## src/rtl/if_id_queue.sv

```systemverilog
// rtl/if_id_queue.sv - fetch/decode decoupling FIFO of {pc, instruction, prediction}
module if_id_queue #(
    parameter int ADDR_W = 32,
    parameter int INST_W = 32,
    parameter int DEPTH  = 4,
    parameter int CNT_W  = $clog2(DEPTH + 1)
) (
    input  logic              clk,
    input  logic              rst_n,
    input  logic              in_valid,
    output logic              in_ready,
    input  logic [ADDR_W-1:0] in_pc,
    input  logic [INST_W-1:0] in_inst,
    input  logic              in_pred,
    input  logic              discard,
    input  logic              id_stall,
    output logic              out_valid,
    output logic [ADDR_W-1:0] out_pc,
    output logic [INST_W-1:0] out_inst,
    output logic              out_pred,
    output logic [CNT_W-1:0]  count
);

    // A single-entry queue still needs a one-bit pointer; it simply never moves.
    localparam int PTR_W = (DEPTH > 1) ? $clog2(DEPTH) : 1;
    localparam logic [PTR_W-1:0] LAST_PTR = PTR_W'(DEPTH - 1);
    localparam logic [CNT_W-1:0] FULL_CNT = CNT_W'(DEPTH);

    logic [ADDR_W-1:0] pc_mem   [0:DEPTH-1];
    logic [INST_W-1:0] inst_mem [0:DEPTH-1];
    logic              pred_mem [0:DEPTH-1];

    logic [PTR_W-1:0]  wr_ptr;
    logic [PTR_W-1:0]  rd_ptr;
    logic [CNT_W-1:0]  occ;
    logic              push;
    logic              pop;
    logic              not_empty;

    // Handshake and output decode look only at registered occupancy and storage.
    always_comb begin
        not_empty = (occ != '0);
        in_ready  = (occ != FULL_CNT);
        out_valid = not_empty;
        out_pc    = '0;
        out_inst  = '0;
        out_pred  = 1'b0;
        if (not_empty) begin
            out_pc   = pc_mem[rd_ptr];
            out_inst = inst_mem[rd_ptr];
            out_pred = pred_mem[rd_ptr];
        end
        // A flush from EX cancels both sides of the transfer in the same cycle.
        push  = in_valid & in_ready & ~discard;
        pop   = not_empty & ~id_stall & ~discard;
        count = occ;
    end

    // Storage is not reset: an entry only becomes visible once counted.
    always_ff @(posedge clk) begin
        if (push) begin
            pc_mem[wr_ptr]   <= in_pc;
            inst_mem[wr_ptr] <= in_inst;
            pred_mem[wr_ptr] <= in_pred;
        end
    end

    // Pointers and occupancy; full/empty come from the count, never from pointer compare.
    always_ff @(posedge clk or negedge rst_n) begin
        if (!rst_n) begin
            wr_ptr <= '0;
            rd_ptr <= '0;
            occ    <= '0;
        end else if (discard) begin
            wr_ptr <= '0;
            rd_ptr <= '0;
            occ    <= '0;
        end else begin
            if (push) begin
                wr_ptr <= (wr_ptr == LAST_PTR) ? '0 : wr_ptr + 1'b1;
            end
            if (pop) begin
                rd_ptr <= (rd_ptr == LAST_PTR) ? '0 : rd_ptr + 1'b1;
            end
            case ({push, pop})
                2'b10:   occ <= occ + 1'b1;
                2'b01:   occ <= occ - 1'b1;
                default: occ <= occ;
            endcase
        end
    end

endmodule

```

## config.mk

```make
export PLATFORM = asap7
export DESIGN_NAME = if_id_queue
export DESIGN_NICKNAME = d
export VERILOG_FILES = /design/src/rtl/if_id_queue.sv
export SDC_FILE = /design/constraint.sdc
export NUM_CORES = 1
export LEC_CHECK = 0
export ABC_AREA = 0
export BUFFER_PORTS_ARGS = -buffer_cell BUFx2_ASAP7_75t_R
export CAP_MARGIN = 20
export CORE_MARGIN = 1
export CORE_UTILIZATION = 40
export CORNER = BC
export DETAILED_ROUTE_END_ITERATION = 16
export GPL_TIMING_DRIVEN = 0
export RECOVER_POWER = 100
export SLEW_MARGIN = 25
export SYNTH_ARGS = -nofsm -noshare
export SYNTH_HDL_FRONTEND = slang
export SYNTH_SLANG_ARGS = --single-unit
```

## constraint.sdc

```tcl
# times in ps, capacitances in fF
create_clock -name clk -period 450 [get_ports clk]
set_clock_uncertainty 10 [all_clocks]
set_input_delay 0 -clock clk [delete_from_list [all_inputs] [get_ports clk]]
set_output_delay 0 -clock clk [all_outputs]
set_load 3 [all_outputs]
```

## asap7_excerpts/config.mk

```make
# From asap7/config.mk (excerpt)
# The design's config.mk overrides what is set with ?=.
export DONT_USE_CELLS          = *x1p*_ASAP7* *xp*_ASAP7*
export DONT_USE_CELLS          += SDF* ICG*
export IO_PLACER_H             ?= M4
export IO_PLACER_V             ?= M5
export MIN_ROUTING_LAYER       ?= M2
export MIN_CLK_ROUTING_LAYER   ?= M4
export MAX_ROUTING_LAYER       ?= M7
```

## asap7_excerpts/tech.lef

```lef
# From asap7/lef/asap7_tech_1x_201209.lef (excerpt)
LAYER M2
  TYPE ROUTING ;
  DIRECTION HORIZONTAL ;
  WIDTH 0.018 ;
  PITCH 0.045 0.036 ;
END M2
LAYER M3
  TYPE ROUTING ;
  DIRECTION VERTICAL ;
  PITCH 0.036 ;
  WIDTH 0.018 ;
END M3
LAYER M4
  TYPE ROUTING ;
  DIRECTION HORIZONTAL ;
  PITCH 0.048 ;
  WIDTH 0.024 ;
END M4
LAYER M5
  TYPE ROUTING ;
  DIRECTION VERTICAL ;
  PITCH 0.048 ;
  WIDTH 0.024 ;
END M5
LAYER M6
  TYPE ROUTING ;
  DIRECTION HORIZONTAL ;
  PITCH 0.064 ;
  WIDTH 0.032 ;
END M6
LAYER M7
  TYPE ROUTING ;
  DIRECTION VERTICAL ;
  PITCH 0.064 ;
  WIDTH 0.032 ;
  TYPE ROUTING ;
  DIRECTION VERTICAL ;
END M7
# From asap7/lef/asap7sc7p5t_28_R_1x_220121a.lef (excerpt)
SITE asap7sc7p5t
  CLASS CORE ;
  SIZE 0.054 BY 0.270 ;
END asap7sc7p5t
```

## asap7_excerpts/setRC.tcl

```tcl
# From asap7/setRC.tcl (excerpt)
# Resistance in kohm and capacitance in fF, per um of wire. Final timing uses extracted values instead.
set_layer_rc -layer M2 -resistance 4.62311E-02 -capacitance 1.84542E-01
set_layer_rc -layer M3 -resistance 3.63251E-02 -capacitance 1.53955E-01
set_layer_rc -layer M4 -resistance 2.03083E-02 -capacitance 1.89434E-01
set_layer_rc -layer M5 -resistance 1.93005E-02 -capacitance 1.71593E-01
set_layer_rc -layer M6 -resistance 1.18619E-02 -capacitance 1.76146E-01
set_layer_rc -layer M7 -resistance 1.25311E-02 -capacitance 1.47030E-01
set_wire_rc -signal -resistance 3.23151E-02 -capacitance 1.73323E-01
set_wire_rc -clock -resistance 5.13971E-02 -capacitance 1.44549E-01
```

## asap7_excerpts/cells.lib

```liberty
/* Parts of the Liberty data used for synthesis and timing (excerpt, values as in the source).
   Cells: for some kinds of gate, the type with the most total area after synthesis of the first
   run. Some cells of the worst setup path after synthesis of the first run are included. Delay
   tables are given for some arcs of that path, cut to the rows and columns near its slews and
   loads. Of an arc's conditions, only those that set its delay on the path are kept. Units and
   nominal conditions, the same in each file, are given once. Other cells, attributes and tables are
   omitted. */
/* asap7/lib/NLDM/asap7sc7p5t_AO_RVT_FF_nldm_211120.lib.gz */
library (asap7sc7p5t_AO_RVT_FF_nldm_211120) {
  delay_model : table_lookup;
  capacitive_load_unit (1,ff);
  leakage_power_unit : "1pW";
  time_unit : "1ps";
  voltage_unit : "1V";
  input_threshold_pct_fall : 50;
  input_threshold_pct_rise : 50;
  nom_temperature : 0;
  nom_voltage : 0.77;
  output_threshold_pct_fall : 50;
  output_threshold_pct_rise : 50;
  slew_lower_threshold_pct_fall : 10;
  slew_lower_threshold_pct_rise : 10;
  slew_upper_threshold_pct_fall : 90;
  slew_upper_threshold_pct_rise : 90;
  operating_conditions (PVT_0P77V_0C) {
    process : 1;
    temperature : 0;
    voltage : 0.77;
  }
  lu_table_template (delay_template_7x7_x1) {
    variable_1 : input_net_transition;
    variable_2 : total_output_net_capacitance;
  }
  cell (AO21x2_ASAP7_75t_R) {
    area : 0.10206;
    pin (Y) {
      direction : output;
      function : "(A1 * A2) + (B)";
      timing () {
        related_pin : "B";
        timing_sense : positive_unate;
        timing_type : combinational;
        when : "(!A1 * A2)";
        cell_rise (delay_template_7x7_x1) {
          index_1 ("5, 10");
          index_2 ("1.44, 2.88");
          values ( \
            "11.8225, 14.0856", \
            "13.3961, 15.6574" \
          );
        }
      }
    }
    pin (A1) {
      direction : input;
      capacitance : 0.619635;
    }
    pin (A2) {
      direction : input;
      capacitance : 0.635558;
    }
    pin (B) {
      direction : input;
      capacitance : 0.635811;
    }
  }
}
/* asap7/lib/NLDM/asap7sc7p5t_INVBUF_RVT_FF_nldm_220122.lib.gz */
library (asap7sc7p5t_INVBUF_RVT_FF_nldm_211120) {
  lu_table_template (delay_template_7x7_x1) {
    variable_1 : input_net_transition;
    variable_2 : total_output_net_capacitance;
  }
  cell (BUFx12f_ASAP7_75t_R) {
    area : 0.26244;
    pin (Y) {
      direction : output;
      function : "A";
      timing () {
        related_pin : "A";
        timing_sense : positive_unate;
        timing_type : combinational;
        cell_rise (delay_template_7x7_x1) {
          index_1 ("5, 10, 20, 40");
          index_2 ("5.76, 11.52, 23.04, 46.08");
          values ( \
            "11.7695, 13.6289, 16.8438, 22.693", \
            "13.2901, 15.1454, 18.3575, 24.2125", \
            "15.7783, 17.655, 20.8807, 26.7487", \
            "19.1883, 21.0962, 24.3763, 30.2871" \
          );
        }
      }
    }
    pin (A) {
      direction : input;
      capacitance : 2.60175;
    }
  }
  cell (INVx3_ASAP7_75t_R) {
    area : 0.0729;
    pin (Y) {
      direction : output;
      function : "!A";
      timing () {
        related_pin : "A";
        timing_sense : negative_unate;
        timing_type : combinational;
        cell_rise (delay_template_7x7_x1) {
          index_1 ("20, 40");
          index_2 ("2.88, 5.76, 11.52");
          values ( \
            "9.47072, 13.0249, 18.538", \
            "12.661, 17.4437, 24.6843" \
          );
        }
      }
    }
    pin (A) {
      direction : input;
      capacitance : 1.95945;
    }
  }
}
/* asap7/lib/NLDM/asap7sc7p5t_OA_RVT_FF_nldm_211120.lib.gz */
library (asap7sc7p5t_OA_RVT_FF_nldm_211120) {
  lu_table_template (delay_template_7x7_x1) {
    variable_1 : input_net_transition;
    variable_2 : total_output_net_capacitance;
  }
  cell (OA21x2_ASAP7_75t_R) {
    area : 0.10206;
    leakage_power () {
      value : 118.393;
    }
    pin (Y) {
      direction : output;
      function : "(A1 * B) + (A2 * B)";
    }
    pin (A1) {
      direction : input;
      capacitance : 0.618357;
    }
    pin (A2) {
      direction : input;
      capacitance : 0.64849;
    }
    pin (B) {
      direction : input;
      capacitance : 0.636321;
    }
  }
  cell (OA31x2_ASAP7_75t_R) {
    area : 0.2187;
    pin (Y) {
      direction : output;
      function : "(A1 * B1) + (A2 * B1) + (A3 * B1)";
      timing () {
        related_pin : "A3";
        timing_sense : positive_unate;
        timing_type : combinational;
        cell_rise (delay_template_7x7_x1) {
          index_1 ("20, 40");
          index_2 ("5.76, 11.52, 23.04");
          values ( \
            "29.6834, 37.7863, 53.2123", \
            "34.2378, 42.4194, 57.8266" \
          );
        }
      }
    }
    pin (A1) {
      direction : input;
      capacitance : 0.976859;
    }
    pin (A2) {
      direction : input;
      capacitance : 0.981166;
    }
    pin (A3) {
      direction : input;
      capacitance : 1.15869;
    }
    pin (B1) {
      direction : input;
      capacitance : 0.556164;
    }
  }
}
/* asap7/lib/NLDM/asap7sc7p5t_SIMPLE_RVT_FF_nldm_211120.lib.gz */
library (asap7sc7p5t_SIMPLE_RVT_FF_nldm_250407) {
  lu_table_template (delay_template_7x7) {
    variable_1 : input_net_transition;
    variable_2 : total_output_net_capacitance;
  }
  cell (AND3x1_ASAP7_75t_R) {
    area : 0.08748;
    pin (Y) {
      direction : output;
      function : "(A * B * C)";
      timing () {
        related_pin : "B";
        timing_sense : positive_unate;
        timing_type : combinational;
        cell_rise (delay_template_7x7) {
          index_1 ("5, 10");
          index_2 ("0.72, 1.44");
          values ( \
            "16.7725, 19.377", \
            "17.7186, 20.3156" \
          );
        }
      }
    }
    pin (A) {
      direction : input;
      capacitance : 0.653322;
    }
    pin (B) {
      direction : input;
      capacitance : 0.612447;
    }
    pin (C) {
      direction : input;
      capacitance : 0.645417;
    }
  }
  cell (OR3x1_ASAP7_75t_R) {
    area : 0.08748;
    cell_leakage_power : 72.8067;
    leakage_power () {
      value : 72.8067;
    }
    pin (Y) {
      direction : output;
      function : "(A) + (B) + (C)";
    }
    pin (A) {
      direction : input;
      capacitance : 0.653695;
    }
    pin (B) {
      direction : input;
      capacitance : 0.613187;
    }
    pin (C) {
      direction : input;
      capacitance : 0.646268;
    }
  }
}
/* asap7/lib/NLDM/asap7sc7p5t_SEQ_RVT_FF_nldm_220123.lib */
library (asap7sc7p5t_SEQ_RVT_FF_nldm_220123) {
  lu_table_template (delay_template_7x7) {
    variable_1 : input_net_transition;
    variable_2 : total_output_net_capacitance;
  }
  cell (DFFASRHQNx1_ASAP7_75t_R) {
    area : 0.37908;
    pin (QN) {
      direction : output;
      function : "IQN";
      timing () {
        related_pin : "CLK";
        timing_sense : non_unate;
        timing_type : rising_edge;
        cell_fall (delay_template_7x7) {
          index_1 ("5, 10, 20");
          index_2 ("2.88, 5.76");
          values ( \
            "46.7566, 56.3899", \
            "48.2945, 57.9249", \
            "51.0991, 60.73" \
          );
        }
      }
    }
    pin (CLK) {
      direction : input;
      capacitance : 0.503152;
    }
    pin (D) {
      direction : input;
      capacitance : 0.623429;
    }
    pin (RESETN) {
      direction : input;
      capacitance : 0.802909;
    }
    pin (SETN) {
      direction : input;
      capacitance : 1.16446;
    }
    ff (IQN,IQNN) {
      clear : "!SETN";
      clocked_on : "CLK";
      next_state : "!D";
      preset : "!RESETN";
    }
  }
  cell (DFFHQNx1_ASAP7_75t_R) {
    area : 0.2916;
    leakage_power () {
      value : 150.698;
    }
    pin (QN) {
      direction : output;
      function : "IQN";
    }
    pin (CLK) {
      direction : input;
      capacitance : 0.52201;
    }
    pin (D) {
      direction : input;
      capacitance : 0.62135;
    }
    ff (IQN,IQNN) {
      clocked_on : "CLK";
      next_state : "!D";
    }
  }
}
```

Word-level counts from Yosys, hierarchy flattened
Memory sizes are Yosys's and may differ from the RTL's.
Cells that the tools add are included.

storage, ports and cells
  bits of input ports = 70
  flip-flop bits (word level) = 7
  word-level logic and storage cells = 38
  memories kept = 3
  latch bits = 0
  output and inout bits = 70
  bits in writable memories = 260
  memory bits (read-only) = 0

memory list
  name      words  bits a word  rd ports  clocked after Yosys merged registers in  wr ports  line  source
  inst_mem  4      32           1         0                                        1         30    logic [INST_W-1:0] inst_mem [0:DEPTH-1];
  pc_mem    4      32           1         0                                        1         29    logic [ADDR_W-1:0] pc_mem [0:DEPTH-1];
  pred_mem  4      1            1         0                                        1         31    logic pred_mem [0:DEPTH-1];

cells by class
  shift operators = 0
  $lt $le $gt $ge = 0
  div/mod/pow operators = 0
  equality and inequality tests = 5
  bitwise operators = 6
  reductions and logical operators = 4
  mux-type cells = 13
  multipliers = 0
  add/subtract/negate cells = 4

operator list
  kind                                                  number
  2-to-1 mux 32 bit                                     2
  2-to-1 mux 2 bit                                      6
  equality test 2 bit (second input constant)           3
  case mux 3 bit (2 select lines)                       1
  nonzero test 3 bit                                    2
  adder 2 x 1 -> 2 bit (second input constant)          2
  AND 1 bit                                             4
  nonzero test 2 bit                                    2
  adder 3 x 1 -> 3 bit (second input constant)          1
  2-to-1 mux 1 bit                                      3
  2-to-1 mux 3 bit                                      1
  inequality test 3 bit (second input constant)         1
  subtractor 3 x 1 -> 3 bit (second input constant)     1
  equality test 2 x 1 -> 1 bit (second input constant)  1
  inverter 1 bit                                        2

Longest topological paths before layout
Gate-level depths: netlist of the first run.

  depth in word-level cells = 6
  depth in mapped cells = 7
  depth with buffers taken out = 4

Worst setup path after synthesis of the first run
OpenSTA, ideal clock, no wires.

  kind = flip-flop to flip-flop
  start point = register occ[0], in the netlist count[0]
  end point = memory inst_mem[0][29]
  stages on the path, launching flop included = 7
  slack = 251.3 ps
  path buffers = 2
  data arrival time = 173.7 ps
  library setup time = 15.0 ps
  required time = 425.0 ps
  clock period less this slack = 198.7 ps
  path through = DFFASRHQNx1 -> INVx3 -> OA31x2 -> BUFx12f -> BUFx12f -> AND3x1 -> AO21x2

between the ends
  word-level cells in the longest chain between the ends = 5

RTL lines
  element                                 line  source
  start, declared                         35    logic [CNT_W-1:0] occ;
  start signal, assigned                  86    2'b10: occ <= occ + 1'b1;
  start signal, assigned                  87    2'b01: occ <= occ - 1'b1;
  inequality test 3 bit                   43    in_ready = (occ != FULL_CNT);
  AND 1 bit (2 in series)                 54    push = in_valid & in_ready & ~discard;
  2-to-1 mux 1 bit                        61    if (push) begin
  2-to-1 mux 1 bit (implied by the code)  63    inst_mem[wr_ptr] <= in_inst;
  end, declared                           30

Every way passes these cells.

Worst setup path in the final report of the first run
  start point = register rd_ptr[0]
  end point = output out_inst[23]

between the ends
  word-level cells in the longest chain between the ends = 2

RTL lines
  element                 line  source
  start, declared         34    logic [PTR_W-1:0] rd_ptr;
  start signal, assigned  83    rd_ptr <= (rd_ptr == LAST_PTR) ? '0 : rd_ptr + 1'b1;
  memory (4 x 32 bit)     -
  2-to-1 mux 32 bit       48    if (not_empty) begin
  end, declared           19    output logic [INST_W-1:0] out_inst,

Every way passes these cells.

Cells and area after synthesis of the first run, for the excerpt's cell types
cells by type
  cell type                      number  total area (µm²)
  DFFHQNx1                       260     75.816
  OA21x2                         196     20.004
  OR3x1                          140     12.247
  AO21x2                         90      9.185
  AND3x1                         72      6.299
  DFFASRHQNx1                    7       2.654
  BUFx12f                        10      2.624
  OA31x2                         1       0.219
  INVx3                          2       0.146
  types not in the excerpt (24)  781     62.286
  all cells                      1559    191.479

Worst setup path after synthesis of the first run, arc by arc
OpenSTA, ideal clock, no wires.

start of the path
  kind = flip-flop to flip-flop
  clock arrival at the launching flip-flop = 0.0 ps

arcs
  cell type    timing arc  edges       input transition (ps)  output load (fF)  cell delay (ps)
  DFFASRHQNx1  CLK->QN     rise->fall  0.0                    5.66              54.5
  INVx3        A->Y        fall->rise  40.0                   6.60              18.5
  OA31x2       A3->Y       rise->rise  22.7                   8.14              33.7
  BUFx12f      A->Y        rise->rise  29.1                   24.43             22.8
  BUFx12f      A->Y        rise->rise  18.4                   6.12              15.5
  AND3x1       B->Y        rise->rise  7.5                    0.63              16.9
  AO21x2       B->Y        rise->rise  8.8                    0.62              11.7

end of the path
  data arrival time = 173.7 ps
  required time = 425.0 ps
  slack = 251.3 ps

==> summary.md, run 1 <==
| Metric | Value |
|---|---|
| Main synth FF type | DFFHQNx1 |
| Number of port buffers | 138 |
| DR iter-0 viols | 265 |
| Crit end category | primary output |
| Initial Util | 40.6% |
| Setup Fix Bufs, Post-CTS | 0 |
| Sum Neg Setup Slack | 0 ps |
| Yosys reg bits | 267 |
| Post-synth top area cell | DFFHQNx1 |
| LEAKAGE | 0.147 µW |
| Crit path DAT | 274 ps |
| Detailed placement HPWL | 3360 µm |
| FP Rows | 80 |
| CTS root buf | BUFx8 |
| Critical Path, Cell by Cell | BUFx2 > BUFx2 > BUFx2 > NAND2x1 > OA211x2 > OA21x2 > BUFx2 |
| Share of layout cells above drive strength 1 | 53.4% |
| Die area | 570 µm² |
| Core area | 471 µm² |
| Synth warnings | 1 |
| Worst ir drop on vdd | 0.00794 V |
| Post-CTS sizing | 0 |
| Hold Buf Count CTS | 380 |
| Worst R2R Path Depth | 7 |
| M4 WL | 375 µm |
| ANT cells | 0 |
| Mean Syn Cell Area | 0.123 µm² |
| # clock sinks | 267 |
| Hold wc startpoint | in_pc[7] |
| Clk buf depth | 3 |
| H-tree levels | 1 |
| Hold Path End | pc_mem[0][7] |
| Antenna Nets Post-Route | 0 |
| Distinct cells, synth | 33 |
| Crit Path Category | register to primary output |
| Dpl ws | 238 ps |
| Routability congestion estimate | 0.553 |
| Synth cell count leaders | INVx1 (266), DFFHQNx1 (260), OA21x2 (196) |
| Pwr Density | 14200 nW/µm² |
| RSZ-0062 raised after global routing | false |
| Hold path cells | 7 |
| PnR worst setup slack | 166 ps |
| Die width | 23.9 µm |
| Drt pass-1 iters | 4 |
| Die height | 23.9 µm |
| Post-Syn Instances | 1559 |
| IO Count | 140 |
| Critical Path RT | 440 ps |
| Final wirelength | 5130 µm |
| Worst-margin pin slew | 54.8 ps |
| Fin. Hold Viols | 0 |
| CTS Buf Count | 16 |
| Reg-to-reg slack, setup | 185 ps |
| Wire length per cell | 2.22 µm |
| Top-count cell post-synth | INVx1 |
| Ys async rst share | 2.62% |
| Most frequent CP cell | BUFx2 |
| Area growth syn-to-layout | 26.2% |
| Gr usage total | 10.7% |
| GRT overflow | 0 |
| Vias per std cell | 6.85 |
| Final setup viols | 0 |
| First-pass GRT wire length | 7730 µm |
| Max-slew violation count | 0 |
| # fillers | 2581 |
| Fmax | 3.52 GHz |
| Syn Std Cell Area | 191 µm² |
| Via Count | 15800 |
| Synth top area share | 39.6% |
| Worst Setup Start Kind | register |
| Max-cap violations | 0 |
| Seq/Total Area, Yosys | 41.0% |
| Fin nets | 2206 |
| Reg-to-Reg Start | count[0] |
| Slew margin rel. | 82.9% |
| Largest net degree at the start of global routing | 25 |
| Dominant cells by area after synthesis | DFFHQNx1 (40%), OA21x2 (10%), OA211x2 (8.0%), OR3x1 (6.4%), INVx1 (6.1%) |
| Fin crit share | 63.1% |
| WL M3 | 2530 µm |
| Hold Path Class | input port to register |
| FF-to-FF End | inst_mem[1][10] |
| CTS tree | done |
| Worst-Skew Late Latency | 64 ps |
| CP max FO | 10 |
| CP max-delay cell | DFFASRHQNx1 |
| Vias in the first global route | 14600 |
| WL M2 | 2100 µm |
| Status | finished, final reports clean |
| Crit path time final | 284 ps |
| CP peak stage delay | 39 ps |
| # DRC | 0 |
| Clock transition at the registers of the reported paths | 14 ps |
## critical path: cells and delay by family (launching register included)
family | cells | cell delay, ps
compound gates | 2 | 45
buf+inv | 4 | 110
simple gates | 1 | 9
flops | 1 | 39
## layout make-up
cell class | instances | area [µm²] | area share [%]
Timing Repair Buffer | 553 | 40.3 | 16.7
Tie cell | 7 | 0.306 | 0.127
Clock buffer | 25 | 6.94 | 2.87
Clock inverter | 3 | 0.525 | 0.217
Inverter | 270 | 11.9 | 4.92
Sequential cell | 267 | 78.5 | 32.5
Tap cell | 160 | 4.67 | 1.93
Buffer | 137 | 10.6 | 4.39
Multi-Input combinational cell | 884 | 88.0 | 36.4
## layer usage
layer / GRT usage [%] / part of all wire, % / vias to the layer above
M5: 1.50 / 2.3 / 0
M4: 2.16 / 7.3 / 105
M3: 22.9 / 49 / 716
M6: 0 / 0 / 0
M2: 24.9 / 41 / 8668
M1: - / - / 6304
M7: 0 / 0 / -
## state kept, by name, summed over array words and instances, names as in the netlist
register	cells
inst_mem	128
pc_mem	128
pred_mem	4
count	3
rd_ptr	2
wr_ptr	2
## logic make-up after synthesis
logic type      synth area share, %
simple gates                   16.1
compound gates                 29.6
buf+inv                        13.0
flops                          41.0
xor+xnor                      0.251
other cells                  0.0228
## placed cells by master (no fill, tap or decap), drive strengths merged
cell type,instances
OAI21,2
AO32,1
AO21,131
OA21,196
OA211,131
XOR2,1
AND2,3
INV,272
XNOR2,2
AOI21,66
OA31,1
AO31,1
NOR2,2
AND4,1
DFFASRHQN,7
OR2,1
CKINVDC,1
TIEHI,7
OR3,140
AND3,72
NAND2,132
DFFHQN,260
BUF,715
AOI22,1
## how the worst max path moves through the flow
stage	from	endpoint	slack, ps	cells past startpoint
3_3_place_gp	count[0]	pc_mem[0][19]	238	6
2_1_floorplan	count[0]	inst_mem[0][29]	251	6
6_report	rd_ptr[0]	out_inst[23]	166	7
5_1_grt	rd_ptr[0]	out_inst[9]	152	7
4_1_cts	rd_ptr[0]	out_inst[19]	170	7
3_5_place_dp	count[0]	pc_mem[0][19]	238	6
## per-stage QoR
| stage | cells | hold slack (ps) | utilization (%) | cell area, µm² | power (µW) |
|---|---|---|---|---|---|
| after floorplan | 1565 | -26.9 | - | 192 | 2390 |
| after global placement | 1863 | -4.42 | 43.8 | 206 | 2520 |
| after detailed placement | 1863 | -4.38 | 43.8 | 206 | 2530 |
| after CTS | 2271 | -37.9 | 51.3 | 242 | 3440 |
| after global routing | 2306 | 0.0477 | 51.3 | 242 | 3530 |
| final | 2306 | 2.35 | 51.3 | 242 | 3430 |
## where the power goes
part	total (µW)	switching, µW	internal, µW	leakage [µW]
logic	1080	448	634	0.0989
clock network	785	345	440	0.00717
registers	1570	180	1390	0.0407
total	3430	972	2460	0.147
(Power assumes the default switching activity.)
==> run 2, diff against run 1 <==
clock period = 230 ps   (was 450 ps; I/O delays follow)
==> run 2 against run 1 <==
Compared with the run above: the run now ends with setup timing unresolved; global-route usage barely moved; die area did not move; final area rose by 2.5%; critical path depth fell by 1; power rose by 94%; worst hold slack got worse by 0.80 ps; cell count fell by 1.0%; via count rose by 0.25%; critical path type unchanged; highest routed layer unchanged.
==> summary.md, run 2 (synthesis gave the netlist of run 1 again) <==
| Metric | Value |
|---|---|
| Die height | 23.9 µm (unchanged) |
| Hold Path Class | input port to register |
| Gr usage total | 10.7% (about the same) |
| Die area | 570 µm² (unchanged) |
| Vias in the first global route | 14500 (-0.56%) |
| Clock transition at the registers of the reported paths | 17 ps (+3 ps) |
| PnR worst setup slack | -21.3 ps (-187 ps) |
| Final setup viols | 65 (+65) |
| FP Rows | 80 (unchanged) |
| Worst-margin pin slew | 49.8 ps (-5.05 ps) |
| Worst ir drop on vdd | 0.0151 V (+90%) |
| Fin. Hold Viols | 0 (unchanged) |
| H-tree levels | 1 (unchanged) |
| Largest regs | inst_mem x128, pc_mem x128, pred_mem x4 |
| # fillers | 2505 (-2.9%) |
| Fmax | 3.98 GHz |
| Max-cap violations | 0 (unchanged) |
| Antenna Nets Post-Route | 0 (unchanged) |
| Clk buf depth | 3 (unchanged) |
| Final wirelength | 5160 µm (+0.70%) |
| Core area | 471 µm² (unchanged) |
| DR iter-0 viols | 274 (+3.4%) |
| Slew margin rel. | 84.4% (+1.6 points) |
| Vias per std cell | 6.94 (+1.3%) |
| Pwr Density | 27000 nW/µm² (+90%) |
| Area of the multi-input gates | 88.2 µm² (+0.20%) |
| First-pass GRT wire length | 7750 µm (+0.16%) |
| Total power | 6680 µW (+94%) |
| Worst-Skew Late Latency | 64 ps (about the same) |
| GRT overflow | 0 (unchanged) |
| ANT cells | 0 (unchanged) |
| Die width | 23.9 µm (unchanged) |
| Failing checks | setup timing |
| Share of layout cells above drive strength 1 | 53.2% (-0.29 points) |
| Wire length per cell | 2.26 µm (+1.8%) |
| Commonest non-fill, non-tap cell in the layout | BUFx2 |
| Area growth syn-to-layout | 29.4% |
| Worst Setup Start Kind | register |
| Crit Path Category | register to primary output |
| CP max FO | 10 (unchanged) |
| Drt pass-1 iters | 4 (unchanged) |
| Critical Path RT | 220 ps (-220 ps) |
| Fin nets | 2182 (-1.1%) |
| Crit end category | primary output |
| CTS root buf | BUFx8 |
| Via Count | 15800 (+0.25%) |
| # clock sinks | 267 (unchanged) |
| Crit path time final | 251 ps |
| # DRC | 0 (unchanged) |
| IO Count | 140 (unchanged) |
| Max-slew violation count | 0 (unchanged) |
| RSZ-0062 raised after global routing | true |
| LEAKAGE | 0.160 µW (+9.0%) |
| Register area | 78.5 µm² (unchanged) |
| Core Util, Final | 52.6% (+1.3 points) |
| Largest net degree at the start of global routing | 25 (unchanged) |
| Number of port buffers | 138 (unchanged) |
| Fin crit share | 109% |
| CTS Buf Count | 16 (unchanged) |
| CTS tree | done |
| Most frequent cells in the layout | BUFx2 (537), INVx1 (265), DFFHQNx1 (260) |
| Crit path DAT | 241 ps (-33 ps) |
| Routability congestion estimate | 0.553 (unchanged) |
| Status | complete, but fails checks |
| Initial Util | 40.6% (unchanged) |
| Detailed placement HPWL | 3360 µm (unchanged) |
-- run 2: cell type report --
| cell class | count | share of cell area [%] |
|---|---|---|
| plain buffers | 137 | 6.29 |
| clock buffers | 25 | 2.80 |
| clock inverters | 3 | 0.212 |
| inverters | 270 | 4.82 |
| multi-input cells | 884 | 35.6 |
| flip-flops and latches | 267 | 31.7 |
| well taps | 160 | 1.88 |
| tie cells | 7 | 0.124 |
| repair buffers | 529 | 16.6 |
-- run 2: worst paths after layout --
check                                 from              end  slack (ps)  depth (start not counted)
min reg2reg                inst_mem[3][20]  inst_mem[3][20]          36                          2
min                              in_pc[15]    pc_mem[1][15]           2                          7
max                              rd_ptr[0]       out_pc[18]         -21                          6
min in group asynchronous            rst_n         count[0]           5                          8
max reg2reg                       count[0]   inst_mem[0][3]           1                          7
max in group asynchronous            rst_n         count[2]         189                          8
-- run 2: timing repair --
| action | CTS | global route |
|---|---|---|
| pin swaps | 0 | 11 |
| gates cloned | 0 | 4 |
| resized for setup | 126 | 38 |
| setup buffers | 3 | 6 |
| setup endpoints to repair | 66 | 66 |
| hold buffers | 375 | 3 |
| endpoints found under the hold margin | 274 | 3 |
-- run 2: through the flow --
stage	hold WS (ps)	setup WS [ps]	area, µm²	TNS (ps)	std cells
floorplan	-26.9	31.3	192	0	1565
global placement	-4.42	17.8	206	0	1863
detailed placement	-4.38	17.9	206	0	1863
CTS	0.0169	-17.8	245	-1007	2269
global route	0.542	-30.3	248	-1897	2282
finish	1.55	-21.3	248	-1141	2282
-- run 2: per-layer routing --
metal | track usage (%) | routed length (µm)
M2 | 25.0 | 2120
M4 | 2.09 | 394
M3 | 22.9 | 2530
M6 | 0 | 0
M5 | 1.49 | 118
M7 | 0 | 0
-- run 2: power breakdown --
group / total (µW) / switching (µW) / internal, µW / leakage [µW]
sequential: 3070 / 352 / 2720 / 0.0407
clock: 1540 / 676 / 861 / 0.00717
combinational: 2080 / 861 / 1210 / 0.112
-- run 2: critical path: stages (launching register included) --
cell	delay (ps)
DFFASRHQNx1	48
BUFx3	24
BUFx12f	18
BUFx6f	19
OA211x2	23
OA21x2	17
BUFx2	16
